### src/rtl/zbt_image_pkg.sv
// Shared ZBT frame-buffer definitions used by both the image writer and reader,
// so the byte packing order inside a 36-bit ZBT word has a single definition.
package zbt_image_pkg;

  localparam int ZBT_DATA_WIDTH = 36;
  localparam int PIXEL_WIDTH    = 8;
  localparam int BYTES_PER_WORD = 4;
  localparam int PAYLOAD_WIDTH  = PIXEL_WIDTH * BYTES_PER_WORD;

  // First pixel of a word lives in the most significant payload byte.
  localparam int BYTE0_MSB = 31;
  localparam int BYTE1_MSB = 23;
  localparam int BYTE2_MSB = 15;
  localparam int BYTE3_MSB = 7;

  typedef enum logic [1:0] {
    IDLE  = 2'd0,
    FETCH = 2'd1,
    SERVE = 2'd2
  } reader_state_t;

  typedef logic [$clog2(BYTES_PER_WORD)-1:0] byte_idx_t;

  function automatic logic [PIXEL_WIDTH-1:0] byte_lane(
    input logic [PAYLOAD_WIDTH-1:0] word,
    input byte_idx_t                idx
  );
    byte_lane = word[BYTE0_MSB -: PIXEL_WIDTH];
    case (idx)
      2'd0:    byte_lane = word[BYTE0_MSB -: PIXEL_WIDTH];
      2'd1:    byte_lane = word[BYTE1_MSB -: PIXEL_WIDTH];
      2'd2:    byte_lane = word[BYTE2_MSB -: PIXEL_WIDTH];
      default: byte_lane = word[BYTE3_MSB -: PIXEL_WIDTH];
    endcase
  endfunction

endpackage

### src/rtl/zbt_word_unpacker.sv
// Holds one ZBT word and presents its four pixels in order on a registered
// pixel_data output; the FSM in the top level decides when to load and advance.
module zbt_word_unpacker
  import zbt_image_pkg::*;
(
  input  logic                      clk,
  input  logic                      reset,
  input  logic                      load,
  input  logic                      advance,
  input  logic [ZBT_DATA_WIDTH-1:0] read_word,
  output logic [PIXEL_WIDTH-1:0]    pixel_data,
  output logic                      last_byte
);

  logic [PAYLOAD_WIDTH-1:0] held_word;
  byte_idx_t                byte_idx;
  byte_idx_t                next_idx;

  // The top nibble of a ZBT word carries no pixel data.
  logic unused_tag_bits;
  assign unused_tag_bits = ^read_word[ZBT_DATA_WIDTH-1:PAYLOAD_WIDTH];

  assign next_idx  = byte_idx + byte_idx_t'(1);
  assign last_byte = (byte_idx == byte_idx_t'(BYTES_PER_WORD - 1));

  // pixel_data is registered from the next lane so it lines up with byte_idx;
  // after the last byte it simply holds until the next word is loaded.
  always_ff @(posedge clk) begin
    if (reset) begin
      held_word  <= '0;
      byte_idx   <= '0;
      pixel_data <= '0;
    end else if (load) begin
      held_word  <= read_word[PAYLOAD_WIDTH-1:0];
      byte_idx   <= '0;
      pixel_data <= byte_lane(read_word[PAYLOAD_WIDTH-1:0], byte_idx_t'(0));
    end else if (advance && !last_byte) begin
      byte_idx   <= next_idx;
      pixel_data <= byte_lane(held_word, next_idx);
    end
  end

endmodule

### src/rtl/zbt_image_reader.sv
// Walks a frame stored in ZBT SRAM word by word, waits out the fixed read
// latency, and streams the unpacked pixels over a valid/request handshake.
module zbt_image_reader
  import zbt_image_pkg::*;
#(
  parameter int                    ADDR_WIDTH   = 19,
  parameter logic [ADDR_WIDTH-1:0] BASE_ADDR    = '0,
  parameter int                    NUM_WORDS    = 76800,
  parameter int                    READ_LATENCY = 2
) (
  input  logic                      clk,
  input  logic                      reset,
  input  logic                      start,
  input  logic                      pixel_req,
  input  logic [ZBT_DATA_WIDTH-1:0] zbt_read_data,
  output logic [ADDR_WIDTH-1:0]     zbt_addr,
  output logic                      zbt_re,
  output logic [PIXEL_WIDTH-1:0]    pixel_data,
  output logic                      pixel_valid,
  output logic                      frame_done,
  output logic                      busy
);

  localparam int COUNT_WIDTH = (NUM_WORDS > 1) ? $clog2(NUM_WORDS) : 1;
  localparam int LAT_WIDTH   = $clog2(READ_LATENCY + 1);
  localparam logic [COUNT_WIDTH-1:0] LAST_WORD = COUNT_WIDTH'(NUM_WORDS - 1);
  localparam logic [LAT_WIDTH-1:0]   LAT_DONE  = LAT_WIDTH'(READ_LATENCY);

  reader_state_t          state, state_n;
  logic [COUNT_WIDTH-1:0] word_cnt, word_cnt_n;
  logic [LAT_WIDTH-1:0]   lat_cnt, lat_cnt_n;
  logic [ADDR_WIDTH-1:0]  addr_n;
  logic                   re_n, valid_n, done_n, busy_n;
  logic                   load_word, transfer, last_byte;

  assign transfer = pixel_valid && pixel_req;

  zbt_word_unpacker u_unpacker (
    .clk        (clk),
    .reset      (reset),
    .load       (load_word),
    .advance    (transfer),
    .read_word  (zbt_read_data),
    .pixel_data (pixel_data),
    .last_byte  (last_byte)
  );

  // Next-state logic; every output is registered from these *_n values.
  // frame_done marks the first IDLE cycle, so start is refused there.
  always_comb begin
    state_n    = state;
    word_cnt_n = word_cnt;
    lat_cnt_n  = lat_cnt;
    addr_n     = zbt_addr;
    re_n       = 1'b0;
    valid_n    = pixel_valid;
    done_n     = 1'b0;
    busy_n     = busy;
    load_word  = 1'b0;
    case (state)
      IDLE: begin
        if (start && !frame_done) begin
          state_n    = FETCH;
          busy_n     = 1'b1;
          word_cnt_n = '0;
          lat_cnt_n  = '0;
          addr_n     = BASE_ADDR;
          re_n       = 1'b1;
        end
      end
      FETCH: begin
        if (lat_cnt == LAT_DONE) begin
          load_word = 1'b1;
          valid_n   = 1'b1;
          state_n   = SERVE;
        end else begin
          lat_cnt_n = lat_cnt + LAT_WIDTH'(1);
        end
      end
      SERVE: begin
        if (transfer && last_byte) begin
          valid_n = 1'b0;
          if (word_cnt == LAST_WORD) begin
            done_n  = 1'b1;
            busy_n  = 1'b0;
            state_n = IDLE;
          end else begin
            word_cnt_n = word_cnt + COUNT_WIDTH'(1);
            addr_n     = BASE_ADDR + ADDR_WIDTH'(word_cnt_n);
            re_n       = 1'b1;
            lat_cnt_n  = '0;
            state_n    = FETCH;
          end
        end
      end
      default: state_n = IDLE;
    endcase
  end

  always_ff @(posedge clk) begin
    if (reset) begin
      state       <= IDLE;
      word_cnt    <= '0;
      lat_cnt     <= '0;
      zbt_addr    <= BASE_ADDR;
      zbt_re      <= 1'b0;
      pixel_valid <= 1'b0;
      frame_done  <= 1'b0;
      busy        <= 1'b0;
    end else begin
      state       <= state_n;
      word_cnt    <= word_cnt_n;
      lat_cnt     <= lat_cnt_n;
      zbt_addr    <= addr_n;
      zbt_re      <= re_n;
      pixel_valid <= valid_n;
      frame_done  <= done_n;
      busy        <= busy_n;
    end
  end

endmodule

### config.mk
export PLATFORM = ihp-sg13g2
export DESIGN_NAME = zbt_image_reader
export DESIGN_NICKNAME = d
export VERILOG_FILES = /design/src/rtl/zbt_image_pkg.sv /design/src/rtl/zbt_word_unpacker.sv /design/src/rtl/zbt_image_reader.sv
export SDC_FILE = /design/constraint.sdc
export NUM_CORES = 1
export LEC_CHECK = 0
export BUFFER_PORTS_ARGS = -buffer_cell sg13g2_buf_2
export CAP_MARGIN = 20
export CORE_MARGIN = 24
export CORE_UTILIZATION = 50
export DETAILED_ROUTE_END_ITERATION = 12
export PLACE_DENSITY = 0.81
export SETUP_SLACK_MARGIN = 0.4
export SLEW_MARGIN = 20
export SYNTH_ARGS = -nofsm -noshare
export SYNTH_HDL_FRONTEND = slang
export SYNTH_HIERARCHICAL = 1
export SYNTH_SLANG_ARGS = --single-unit
### constraint.sdc
create_clock -name clk -period 1.3 [get_ports clk]
set_clock_uncertainty 0.05 [all_clocks]
set_input_delay 0.26 -clock clk [delete_from_list [all_inputs] [get_ports clk]]
set_output_delay 0.26 -clock clk [all_outputs]
set_load 0.1 [all_outputs]
# Word-level counts from Yosys, hierarchy flattened
# Index checks and enable logic that the tools add are counted.
totals:
  reg_bits: 86
  in_bits: 40
  out_inout_bits: 31
  word_cells: 83
classes:
  add_sub_neg: 3
  n_eq_ne: 13
  bitwise: 2
  reduce_logical: 19
  mux: 35
op_table:
  columns: ["operator", "count"]
  rows:
  - ["$mux W19", 3]
  - ["$mux W17", 3]
  - ["$pmux W19 S2", 1]
  - ["$pmux W17 S2", 1]
  - ["$pmux W8 S3", 1]
  - ["$add A17 B1 Y17 const B", 1]
  - ["$eq A17 B17 Y1 const B", 1]
  - ["$mux W8", 2]
  - ["$mux W2", 7]
  - ["$mux W1", 12]
  - ["$ne A2 B2 Y1 const B", 6]
  - ["$pmux W2 S3", 2]
  - ["$eq A2 B2 Y1 const B", 4]
  - ["$reduce_and A4 Y1", 2]
  - ["$pmux W1 S2", 3]
  - ["$reduce_and A3 Y1", 2]
  - ["$reduce_bool A2 Y1", 3]
  - ["$reduce_and A5 Y1", 1]
  - ["$add A2 B1 Y2 const B", 2]
  - ["$eq A2 B1 Y1 const B", 2]
  - ["$logic_and A1 B1 Y1", 4]
  - ["$logic_not A2 Y1", 2]
  - ["$reduce_bool A3 Y1", 1]
  - ["$reduce_or A3 Y1", 1]
  - ["other kinds (3)", 5]

# Longest topological paths before layout
# Gate-level depths: netlist (run 1).
depth:
  ltp_word: 5
  mapped_depth: 9
  depth_no_buf: 7

# Modules after synthesis
# Netlist (run 1), hierarchy kept.
by_module_without_submodules:
  columns: ["module", "instances", "area_per_inst_um2", "cells_each"]
  rows:
  - ["zbt_word_unpacker", 1, 3726.8, 221]
  - ["zbt_image_reader", 1, 2395.0, 146]

# Least setup slack after synthesis (run 1)
# No wires, ideal clock.
synth_path:
  path_kind: "reg2reg"
  from: "reg pixel_valid"
  to: "reg zbt_addr[15]"
  stages_incl_launch_ff: 8
  path_slack_ns: -0.288
  arrival_ns: 1.414
  path_cell_list: "dfrbpq_1 -> nand3_1 -> or2_1 -> buf_4 -> o21ai_1 -> nand4_1 -> xor2_1 -> nor2_1"
synth_via:
  elab_chain_cells: 4
synth_lines:
  columns: ["item", "line", "source"]
  rows:
  - ["start, declared", "zbt_image_reader.sv:19", "output logic pixel_valid,"]
  - ["start signal, assigned", "zbt_image_reader.sv:116", "pixel_valid <= valid_n;"]
  - ["$logic_and A1 B1 Y1", "zbt_image_reader.sv:36", "assign transfer = pixel_valid && pixel_req;"]
  - ["$logic_and A1 B1 Y1", "zbt_image_reader.sv:81", "if (transfer && last_byte) begin"]
  - ["$ne A2 B2 Y1 (no line)", null, null]
  - ["$reduce_and A4 Y1 (no line)", null, null]
  - ["end signal, assigned", "zbt_image_reader.sv:114", "zbt_addr <= addr_n;"]
  - ["end, declared", "zbt_image_reader.sv:16", "output logic [ADDR_WIDTH-1:0] zbt_addr,"]
# Every way passes these cells.
# A chain may end at the register's enable or synchronous reset.

==> impl_metrics.env, run 1 <==
export IMPL_outcome="finished, violations left"
export IMPL_violations="max-fanout violations, negative setup slack"
export IMPL_p_seq_share_pct=58.5
export IMPL_firstDrtPassIters=4
export IMPL_ant_nets=0
export IMPL_synth_top_area_share_pct=53.6
export IMPL_min_to="u_unpacker/held_word[19]$_SDFFE_PP0P_"
export IMPL_worstHoldStart="zbt_read_data[19]"
export IMPL_min_path_type="in -> reg"
export IMPL_reg2reg_depth=6
export IMPL_synth_common_cells="nand2_1, dfrbpq_1, a21oi_1"
export IMPL_grt_pass1_wl_um=27400
export IMPL_die_x_um=159
export IMPL_reg2reg_from="zbt_addr[8]$_SDFFE_PP0P_"
export IMPL_clockPowerShare_pct=34.5
export IMPL_reg2reg_slack_ns=-0.11
export IMPL_cts_sinks=67
export IMPL_fill_cells=206
export IMPL_syn_inst=367
export IMPL_yosysWarningCount=4
export IMPL_worst_pin_slew_ns=0.266
export IMPL_pin_count=71
export IMPL_worst_setup_path_end_kind="flip-flop"
export IMPL_grt_max_degree=17
export IMPL_min_path_cells=3
export IMPL_initial_utilization_pct=52.4
export IMPL_arrival_ns=1.55
export IMPL_power_density_mw_per_mm2=444
export IMPL_cts_buffers=17
export IMPL_clock_latency_ns=0.34
export IMPL_synth_area_top_cells="dfrbpq_1, nand2_1, a21oi_1, mux2_1, nor2_1"
export IMPL_fin_util_pct=93.6
export IMPL_power_uw=4850
export IMPL_syn_avg_cell_area_sq_um=16.7
export IMPL_internal_power_uw=3930
export IMPL_crit_buf_inv=0
export IMPL_rows=28
export IMPL_grt_pass1_vias=3670
export IMPL_tap_cells=0
export IMPL_clk_transition_reported_paths_ns=0.04
export IMPL_layout_nets=647
export IMPL_cts_tree="built"
export IMPL_fin_ws_ns=-0.106
export IMPL_diodes=0
export IMPL_drt_iter0_markers=636
export IMPL_worst_setup_path_start_kind="flip-flop"
export IMPL_wl_per_cell_um=37.5
export IMPL_switching_power_uw=921
export IMPL_layout_drive_gt1_share_pct=47.4
export IMPL_crit_slowest_cell="dfrbpq_2"
export IMPL_netSwitchingFraction_pct=19.0
export IMPL_fp_dieH_um=159
export IMPL_drv_fanout=1
export IMPL_num_vias=4138
export IMPL_min_period_over_period_pct=108
export IMPL_relSlewSlack_pct=89.4
export IMPL_max_vdd_ir_drop_v=0.00680
export IMPL_yosysMostFrequentCell="nand2_1"
export IMPL_crit_family="simple AND/OR/NAND/NOR gates"
export IMPL_coreArea_sq_mm=0.0117
export IMPL_rsz0062_at_grt="yes"
export IMPL_worstSetupPathType="reg -> reg"
export IMPL_drc=0
export IMPL_via_per_inst=6.67
export IMPL_wirelength_um=23200
export IMPL_grtUsageTotal_pct=9.68
export IMPL_die_area_sq_mm=0.0252
export IMPL_synth_area_leader_cell="dfrbpq_1"
export IMPL_crit_fanout=5
export IMPL_hpwlAfterDp_um=9900
export IMPL_place_congestion=0.500
export IMPL_grt_overflow_total=0
export IMPL_yosys_register_bits=67
export IMPL_netlist_cell_type_count=31
export IMPL_max_freq_mhz=711
export IMPL_required_ns=1.45
export IMPL_combPwrFrac_pct=7.1
export IMPL_hold_viol=0
export IMPL_setup_violations_final=15
export IMPL_h_tree_depth=4
export IMPL_syn2layout_area_growth_pct=78.7
export IMPL_synth_seq_area_share_pct=53.6
export IMPL_io_buffers=64
export IMPL_maxCapViolations=0
export IMPL_antenna_found_initial=0
export IMPL_cts_root_buf="buf_4"
export IMPL_reg2reg_to="zbt_addr[15]$_SDFFE_PP0P_"
export IMPL_path_cells="and4_1 > and4_2 > and2_2 > nand4_1 > xor2_1 > nor2_1"
export IMPL_cts_path_max_buffers=2
export IMPL_p_leak_uw=0.206
export IMPL_ys_flop_type="dfrbpq_1"
export IMPL_fin_crit_ns=1.41
export IMPL_cp_slowest_stage_delay_ns=0.24
export IMPL_netlist_area_sq_mm=0.00612
export IMPL_finalMaxSlewViolations=0
-- metrics by stage --
step                hold WS, ns  cells  cell area, sq um  setup WS [ns]  setup TNS, ns
CTS                      0.0321    592              9840         0.0677              0
global route             0.0195    620             10900         -0.171          -1.99
global placement          0.233    513              7410       -0.00233       -0.00233
detailed placement        0.235    513              7410        -0.0678         -0.366
finish                   0.0520    620             10900         -0.106         -0.792
floorplan                 0.213    433              6900        -0.0736         -0.348
-- what timing repair did --
action	4_1_cts	5_1_grt
endpoints found under the setup margin	95	95
hold buffers	0	0
pin swaps	42	50
setup buffers	47	28
gates resized for setup	195	111
-- cell families after synthesis --
kind of cell | Yosys count | synth area share, %
AO/OA/AOI/OAI | 61 | 9.34
XOR/XNOR | 12 | 2.85
buffers and inverters | 28 | 4.06
flip-flops | 67 | 53.6
multiplexers | 16 | 4.74
other | 3 | 0.356
AND/OR/NAND/NOR | 180 | 25.0
-- worst reg2reg max path, stage by stage, from the launching register on --
cell	delay, ns
dfrbpq_2	0.24
and4_1	0.20
and4_2	0.20
and2_2	0.15
nand4_1	0.16
xor2_1	0.15
nor2_1	0.11
-- registers in the layout, summed over array words and instances, names as in the netlist --
signal,flops
frame_done,1
lat_cnt,2
zbt_addr,17
u_unpacker/pixel_data,8
zbt_re,1
pixel_valid,1
busy,1
u_unpacker/byte_idx,2
state,2
u_unpacker/held_word,32
-- cell type report --
type | count | area, sq um | share of cell area [%]
Clock inverter | 13 | 70.8 | 0.647
Multi-Input combinational cell | 269 | 3140 | 28.7
Inverter | 7 | 56.2 | 0.514
Tie cell | 69 | 501 | 4.58
Clock buffer | 19 | 406 | 3.71
Timing Repair Buffer | 176 | 3420 | 31.2
Sequential cell | 67 | 3340 | 30.6
-- cells in the final DEF, fill, tap and decap left out, types with 15 or more instances in the layout --
cell	n
tiehi	67
buf_1	63
nand2_2	52
buf_8	43
buf_2	43
buf_16	42
a21oi_2	39
nand2_1	37
dfrbpq_2	34
dfrbpq_1	33
inv_1	18
nor2_1	18
mux2_1	16
nor3_2	15
-- per-layer routing --
metal / wire length [um] / GRT usage (%) / share of wire (%) / vias up
Metal2: 11900 / 27.2 / 51 / 2052
Metal1: - / - / - / 1721
Metal3: 8700 / 12.9 / 37 / 357
Metal5: 38 / 0 / 0.16 / -
Metal4: 2620 / 0.210 / 11 / 8
-- worst max-delay path by stage --
| stage | start | end | slack, ns | depth (start not counted) |
|---|---|---|---|---|
| 5_1_grt | u_unpacker/byte_idx[1]$_SDFFE_PP0P_ | zbt_addr[1]$_SDFFE_PP0P_ | -0.17 | 10 |
| 4_1_cts | u_unpacker/byte_idx[0]$_SDFFE_PP0P_ | zbt_addr[16]$_SDFFE_PP0P_ | 0.07 | 8 |
| 3_5_place_dp | pixel_req | zbt_addr[16]$_SDFFE_PP0P_ | -0.07 | 7 |
| 6_report | zbt_addr[8]$_SDFFE_PP0P_ | zbt_addr[15]$_SDFFE_PP0P_ | -0.11 | 6 |
| 2_1_floorplan | pixel_valid$_SDFFE_PP0P_ | zbt_addr[15]$_SDFFE_PP0P_ | -0.07 | 7 |
| 3_3_place_gp | pixel_req | zbt_addr[15]$_SDFFE_PP0P_ | -0.002 | 7 |
-- power groups by stage --
stage | Combinational [uW] | Sequential [uW] | Clock, uW
2_1_floorplan | 102 | 2890 | 0
3_3_place_gp | 192 | 2860 | 0
3_5_place_dp | 197 | 2860 | 0
4_1_cts | 259 | 2840 | 1600
5_1_grt | 359 | 2840 | 1780
6_report | 342 | 2840 | 1670
Note: power is estimated with default switching activity, not from simulation.
==> run 2, diff against run 1 <==
--- a/config.mk
+++ b/config.mk
@@ -5,10 +5,11 @@
 export SDC_FILE = /design/constraint.sdc
 export NUM_CORES = 1
 export LEC_CHECK = 0
+export ABC_AREA = 1
 export BUFFER_PORTS_ARGS = -buffer_cell sg13g2_buf_2
 export CAP_MARGIN = 20
 export CORE_MARGIN = 24
-export CORE_UTILIZATION = 50
+export CORE_UTILIZATION = 51
 export DETAILED_ROUTE_END_ITERATION = 12
 export PLACE_DENSITY = 0.81
 export SETUP_SLACK_MARGIN = 0.4
==> run 2 against run 1 <==
Net effect: sequential power grew 4%; maximum frequency shrank 5.0%; die area grew 2.2%; the run still ends with max-fanout violations, negative setup slack unresolved; clock-buffer cell count is the same; synthesized cell count grew 21%; register-to-register slack lost 0.07 ns; non-clock buffer count grew 17; highest routed layer unchanged.
==> impl_metrics.env, run 2 <==
export IMPL_netSwitchingFraction_pct=21.4
export IMPL_grt_pass1_vias=3756
export IMPL_tap_cells=0
export IMPL_coreArea_sq_mm=0.0123
export IMPL_num_vias=4545
export IMPL_outcome="finished, violations left"
export IMPL_required_ns=1.45
export IMPL_synth_area_leader_cell="dfrbpq_1"
export IMPL_worst_setup_path_start_kind="flip-flop"
export IMPL_min_to="u_unpacker/held_word[9]$_SDFFE_PP0P_"
export IMPL_synth_area_top_cells="dfrbpq_1, a21oi_1, nand2_1, inv_1, nor2b_1"
export IMPL_worstSetupPathType="reg -> reg"
export IMPL_max_vdd_ir_drop_v=0.00891
export IMPL_drv_fanout=1
export IMPL_syn_inst=444
export IMPL_min_period_over_period_pct=114
export IMPL_ant_nets=0
export IMPL_fp_dieH_um=160
export IMPL_drt_iter0_markers=568
export IMPL_worstHoldStart="zbt_read_data[9]"
export IMPL_cts_path_max_buffers=2
export IMPL_p_seq_share_pct=55.0
export IMPL_synth_top_area_share_pct=51.0
export IMPL_fin_util_pct=90.5
export IMPL_synth_seq_area_share_pct=51.0
export IMPL_wl_per_cell_um=33.8
export IMPL_io_buffers=64
export IMPL_via_per_inst=6.37
export IMPL_relSlewSlack_pct=89.8
export IMPL_initial_utilization_pct=52.3
export IMPL_top_regs="u_unpacker/held_word x32, zbt_addr x17, u_unpacker/pixel_data x8"
export IMPL_cts_tree="built"
export IMPL_clk_transition_reported_paths_ns=0.04
export IMPL_largest_reg_flops=32
export IMPL_fin_ws_ns=-0.180
export IMPL_clock_latency_ns=0.34
export IMPL_top_register="u_unpacker/held_word"
export IMPL_routed_wl_metal4_um=3740
export IMPL_layout_common_cells="buf_1, tiehi, inv_1"
export IMPL_grtUsageTotal_pct=8.72
export IMPL_cts_hold_buf=0
export IMPL_yosysWarningCount=4
export IMPL_hpwlAfterDp_um=10100
export IMPL_synth_common_cells="dfrbpq_1, nand2_1, inv_1"
export IMPL_min_path_type="in -> reg"
export IMPL_wirelength_um=24100
export IMPL_yosysMostFrequentCell="dfrbpq_1"
export IMPL_reg2reg_to="zbt_addr[16]$_SDFFE_PP0P_"
export IMPL_ff_latch_area_sq_mm=0.00334
export IMPL_place_congestion=0.500
export IMPL_drc=0
export IMPL_pin_count=71
export IMPL_power_density_mw_per_mm2=482
export IMPL_grt_overflow_total=0
export IMPL_rsz0062_at_grt="yes"
export IMPL_cts_sinks=67
export IMPL_min_path_cells=3
export IMPL_grt_pass1_wl_um=25300
export IMPL_diodes=0
export IMPL_p_leak_uw=0.227
export IMPL_cts_buffers=17
export IMPL_reg2reg_slack_ns=-0.18
export IMPL_maxCapViolations=0
export IMPL_whs_ns=0.0465
export IMPL_layout_drive_gt1_share_pct=42.2
export IMPL_h_tree_depth=4
export IMPL_finalMaxSlewViolations=0
export IMPL_reg2reg_depth=9
export IMPL_cts_root_buf="buf_4"
export IMPL_worst_pin_slew_ns=0.255
export IMPL_syn2layout_area_growth_pct=73.1
export IMPL_violations="max-fanout violations, negative setup slack"
export IMPL_worst_setup_path_end_kind="flip-flop"
export IMPL_internal_power_uw=4220
export IMPL_setup_violations_final=19
export IMPL_switching_power_uw=1150
export IMPL_wl_metal2_um=11900
export IMPL_antenna_found_initial=0
export IMPL_arrival_ns=1.63
export IMPL_hold_viol=0
export IMPL_crit_fanout=4
export IMPL_netlist_area_sq_mm=0.00644
export IMPL_clockPowerShare_pct=31.1
export IMPL_multi_input_area_sq_mm=0.00297
export IMPL_max_freq_mhz=676
export IMPL_firstDrtPassIters=5
export IMPL_layout_nets=741
export IMPL_mostFrequentLayoutCell="buf_1"
export IMPL_combPwrFrac_pct=13.8
export IMPL_fin_crit_ns=1.48
export IMPL_netlist_cell_type_count=28
export IMPL_reg2reg_from="zbt_addr[1]$_SDFFE_PP0P_"
export IMPL_metal3_length_um=8410
export IMPL_syn_avg_cell_area_sq_um=14.5
export IMPL_die_x_um=160
export IMPL_yosys_register_bits=67
export IMPL_die_area_sq_mm=0.0257
export IMPL_ys_flop_type="dfrbpq_1"
export IMPL_fill_cells=282
export IMPL_grt_max_degree=17
export IMPL_rows=29
run 2: changes by cell type after synthesis, sizes merged, moves of 3 or more:
cell	change
a21o	-3
a21oi	+8
and2	-8
and4	-11
inv	+55
mux2	-16
nand2	-20
nand2b	-7
nand3	+23
nor2	+19
nor2b	+39
o21ai	+19
xnor2	-7
xor2	-4
run 2: what timing repair did:
| action | in CTS | in global routing |
|---|---|---|
| resized for setup | 182 | 101 |
| setup buffers | 42 | 47 |
| endpoints found under the setup margin | 94 | 96 |
| pin swaps | 19 | 26 |
run 2: worst max-delay path by stage:
stage,depth (start not counted),from,end,slack [ns]
2_1_floorplan,11,zbt_addr[0]$_SDFFE_PP0P_,zbt_addr[15]$_SDFFE_PP0P_,0.05
3_3_place_gp,10,pixel_req,zbt_addr[1]$_SDFFE_PP0P_,0.07
3_5_place_dp,10,pixel_req,zbt_addr[4]$_SDFFE_PP0P_,0.02
4_1_cts,11,zbt_addr[8]$_SDFFE_PP0P_,lat_cnt[1]$_SDFFE_PP0P_,0.14
5_1_grt,9,zbt_addr[1]$_SDFFE_PP0P_,zbt_addr[16]$_SDFFE_PP0P_,-0.28
6_report,9,zbt_addr[1]$_SDFFE_PP0P_,zbt_addr[16]$_SDFFE_PP0P_,-0.18
run 2: worst max-delay path, stage by stage, from the launching register on:
cell      delay (ns)
dfrbpq_2        0.20
nand2_2         0.06
buf_1           0.10
nor3_2          0.15
nand3_1         0.18
nor3_2          0.20
nand3_1         0.12
nand2_1         0.08
nand2_1         0.08
nor2b_1         0.11
run 2: logic make-up after synthesis:
logic type	share of synthesized area, %
AO/OA/AOI/OAI	12.1
XOR/XNOR	0.225
buffers and inverters	8.90
flip-flops	51.0
other	0.338
AND/OR/NAND/NOR	27.5
run 2: metrics by stage:
step                setup TNS (ns)  cell area, sq um  total power [uW]  std cells  setup slack (ns)
floorplan                        0              7220              3280        510            0.0479
global placement                 0              7740              3360        593            0.0714
detailed placement               0              7740              3370        593            0.0244
CTS                              0              9860              5120        667             0.142
global route                 -2.36             11100              5490        714            -0.280
finish                       -1.23             11100              5370        714            -0.180
run 2: layer usage:
layer   up-vias  part of all wire [%]  global-route usage (%)
Metal4        8                    15                   0.332
Metal2     2186                    49                    24.3
Metal5        -                  0.12                       0
Metal3      421                    35                    11.8
Metal1     1930                     -                       -
run 2: cell type report:
| class | instances | area share, % |
|---|---|---|
| Multi-Input combinational cell | 291 | 26.6 |
| Inverter | 62 | 3.43 |
| Sequential cell | 67 | 30.0 |
| Timing Repair Buffer | 193 | 31.2 |
| Clock buffer | 19 | 3.65 |
| Clock inverter | 13 | 0.635 |
| Tie cell | 69 | 4.49 |
run 2: power groups by stage:
| stage | Clock, uW | Sequential (uW) | Combinational [uW] |
|---|---|---|---|
| finish | 1670 | 2960 | 743 |
| global route | 1750 | 2960 | 782 |
| CTS | 1600 | 2940 | 576 |
| detailed placement | 0 | 2960 | 418 |
| global placement | 0 | 2950 | 405 |
| floorplan | 0 | 3030 | 256 |
==> run 3, diff against run 2 <==
--- a/config.mk
+++ b/config.mk
@@ -9,9 +9,10 @@
 export BUFFER_PORTS_ARGS = -buffer_cell sg13g2_buf_2
 export CAP_MARGIN = 20
 export CORE_MARGIN = 24
-export CORE_UTILIZATION = 51
+export CORE_UTILIZATION = 56
+export CTS_CLUSTER_SIZE = 8
 export DETAILED_ROUTE_END_ITERATION = 12
-export PLACE_DENSITY = 0.81
+export PLACE_DENSITY = 0.85
 export SETUP_SLACK_MARGIN = 0.4
 export SLEW_MARGIN = 20
 export SYNTH_ARGS = -nofsm -noshare
==> constraint.sdc (replaced) <==
create_clock -name clk -period 1.5 [get_ports clk]
set_clock_uncertainty 0.05 [all_clocks]
set_input_delay 0.3 -clock clk [delete_from_list [all_inputs] [get_ports clk]]
set_output_delay 0.3 -clock clk [all_outputs]
set_load 0.05 [all_outputs]
==> run 3 against run 2 <==
Net effect: the run ends with max-fanout violations unresolved; final cell count decreased by 7.4%; critical path depth is 3 higher; clock-buffer cell count stayed put; critical path type unchanged.
==> impl_metrics.env, run 3 (synthesized netlist as in run 2, its figures left out) <==
export IMPL_ant_nets=0
export IMPL_metal3_length_um=7280
export IMPL_reg2reg_depth=12
export IMPL_initial_utilization_pct=58.9
export IMPL_hold_viol=0
export IMPL_finalMaxSlewViolations=0
export IMPL_tap_cells=0
export IMPL_fin_crit_ns=1.32
export IMPL_path_cells="nand2_2 > nor2_2 > nand2_2 > nor2b_2 > nand2_2 > nand2_2 > nand2_2 > buf_8 > buf_8 > nor2_2 > nor2b_2 > nor3_2"
export IMPL_fp_dieH_um=155
export IMPL_arrival_ns=1.48
export IMPL_worst_pin_slew_ns=0.200
export IMPL_cts_buffers=17
export IMPL_cts_tree="built"
export IMPL_drc=0
export IMPL_finalSetupTns_ns=0
export IMPL_routed_wl_metal4_um=2120
export IMPL_required_ns=1.66
export IMPL_crit_fanout=5
export IMPL_grt_overflow_total=0
export IMPL_worst_setup_path_end_kind="flip-flop"
export IMPL_grt_pass1_vias=3451
export IMPL_hpwlAfterDp_um=10000
export IMPL_fin_area_sq_mm=0.00948
export IMPL_violations="max-fanout violations"
export IMPL_crit_start="zbt_addr[0]$_SDFFE_PP0P_"
export IMPL_firstDrtPassIters=5
export IMPL_crit_slowest_cell="dfrbpq_2"
export IMPL_h_tree_depth=4
export IMPL_cts_path_max_buffers=2
export IMPL_critPathCapture="lat_cnt[1]$_SDFFE_PP0P_"
export IMPL_maxCapViolations=0
export IMPL_cp_slowest_stage_delay_ns=0.21
export IMPL_largest_reg_flops=32
export IMPL_layout_nets=688
export IMPL_top_register="u_unpacker/held_word"
export IMPL_diodes=0
export IMPL_max_vdd_ir_drop_v=0.00661
export IMPL_wirelength_um=19000
export IMPL_min_path_type="in -> reg"
export IMPL_min_period_over_period_pct=88.1
export IMPL_io_buffers=64
export IMPL_relSlewSlack_pct=92.0
export IMPL_reg2reg_from="zbt_addr[0]$_SDFFE_PP0P_"
export IMPL_layout_drive_gt1_share_pct=36.3
export IMPL_syn2layout_area_growth_pct=47.3
export IMPL_cts_root_buf="buf_4"
export IMPL_rsz0062_at_grt="yes"
export IMPL_reg2reg_slack_ns=0.18
export IMPL_grt_pass1_wl_um=22800
export IMPL_p_leak_uw=0.196
export IMPL_drt_iter0_markers=436
export IMPL_cp_depth=12
export IMPL_antenna_found_initial=0
export IMPL_die_area_sq_mm=0.0241
export IMPL_pin_count=71
export IMPL_place_congestion=0.501
export IMPL_setup_violations_final=0
export IMPL_max_freq_mhz=756
export IMPL_top_regs="u_unpacker/held_word x32, zbt_addr x17, u_unpacker/pixel_data x8"
export IMPL_worstSetupPathType="reg -> reg"
export IMPL_worst_setup_path_start_kind="flip-flop"
export IMPL_cts_sinks=67
export IMPL_clk_transition_reported_paths_ns=0.04
export IMPL_stdcell_count=661
export IMPL_reg2reg_to="lat_cnt[1]$_SDFFE_PP0P_"
export IMPL_die_x_um=155
export IMPL_outcome="finished, violations left"
export IMPL_grtUsageTotal_pct=8.40
export IMPL_dp_cells=586
export IMPL_power_density_mw_per_mm2=470
export IMPL_grt_max_degree=17
export IMPL_wl_per_cell_um=28.8
export IMPL_drv_fanout=1
export IMPL_dpl_instance_area_sq_mm=0.00760
export IMPL_crit_family="simple AND/OR/NAND/NOR gates"
export IMPL_clock_latency_ns=0.34
export IMPL_crit_path_frequent_cell="nand2_2"
export IMPL_crit_buf_inv=2
export IMPL_coreArea_sq_mm=0.0109
export IMPL_num_vias=3968
export IMPL_via_per_inst=6.00
export IMPL_layout_common_cells="inv_1, tiehi, buf_2"
export IMPL_mostFrequentLayoutCell="inv_1"
export IMPL_rows=27
export IMPL_wl_metal2_um=9610
## run 3: changes by cell type in the layout (fill, tap and decap cells not counted), sizes merged
cell  previous run  this run
buf            212       159
## run 3: where the power goes
part	internal, uW	switching (uW)	total, uW
clock network	846	586	1430
logic	213	265	478
registers	2510	33.6	2540
total	3570	884	4450
## run 3: repair_timing
item	4_1_cts	5_1_grt
hold buffers	0	0
pin swaps	12	28
setup endpoints to repair	57	67
resized for setup	49	116
setup buffers	25	18
## run 3: how the worst min path moves through the flow
| stage | start | to | slack, ns | cells past startpoint |
|---|---|---|---|---|
| floorplan | u_unpacker/held_word[20]$_SDFFE_PP0P_ | u_unpacker/held_word[20]$_SDFFE_PP0P_ | 0.22 | 2 |
| global placement | u_unpacker/held_word[20]$_SDFFE_PP0P_ | u_unpacker/held_word[20]$_SDFFE_PP0P_ | 0.24 | 2 |
| finish | zbt_read_data[13] | u_unpacker/held_word[13]$_SDFFE_PP0P_ | 0.08 | 3 |
| detailed placement | u_unpacker/held_word[20]$_SDFFE_PP0P_ | u_unpacker/held_word[20]$_SDFFE_PP0P_ | 0.24 | 2 |
| CTS | zbt_read_data[17] | u_unpacker/held_word[17]$_SDFFE_PP0P_ | 0.07 | 3 |
| global route | zbt_read_data[13] | u_unpacker/held_word[13]$_SDFFE_PP0P_ | 0.05 | 3 |
## run 3: layout make-up
type	count	area [sq um]
clock buffer	19	406
fill	297	1440
inverter	62	356
clock inverter	13	70.8
timing repair buffer	140	1980
multi-input combinational	291	2840
tie	69	501
sequential	67	3320
## run 3: stage by stage
| stage | setup slack [ns] | util (%) | hold slack [ns] | total power (uW) |
|---|---|---|---|---|
| after CTS | 0.331 | 78.0 | 0.0723 | 4280 |
| after detailed placement | 0.105 | 69.5 | 0.241 | 2870 |
| after global routing | 0.0904 | 86.8 | 0.0498 | 4570 |
| final | 0.178 | 86.8 | 0.0797 | 4450 |
| after floorplan | 0.350 | - | 0.220 | 2770 |
| after global placement | 0.172 | 69.5 | 0.237 | 2850 |
## run 3: per-layer routing
metal   up-vias  part of all wire, %  track usage, %
Metal1     1810                    -               -
Metal2     1832                   51            22.6
Metal3      321                   38            12.2
Metal4        5                   11               0
Metal5        -                 0.10               0
## run 3: worst register-to-register path: stages, from the launching register on
cell	delay, ns
dfrbpq_2	0.21
nand2_2	0.07
nor2_2	0.07
nand2_2	0.08
nor2b_2	0.09
nand2_2	0.06
nand2_2	0.05
nand2_2	0.09
buf_8	0.12
buf_8	0.08
nor2_2	0.07
nor2b_2	0.06
nor3_2	0.09
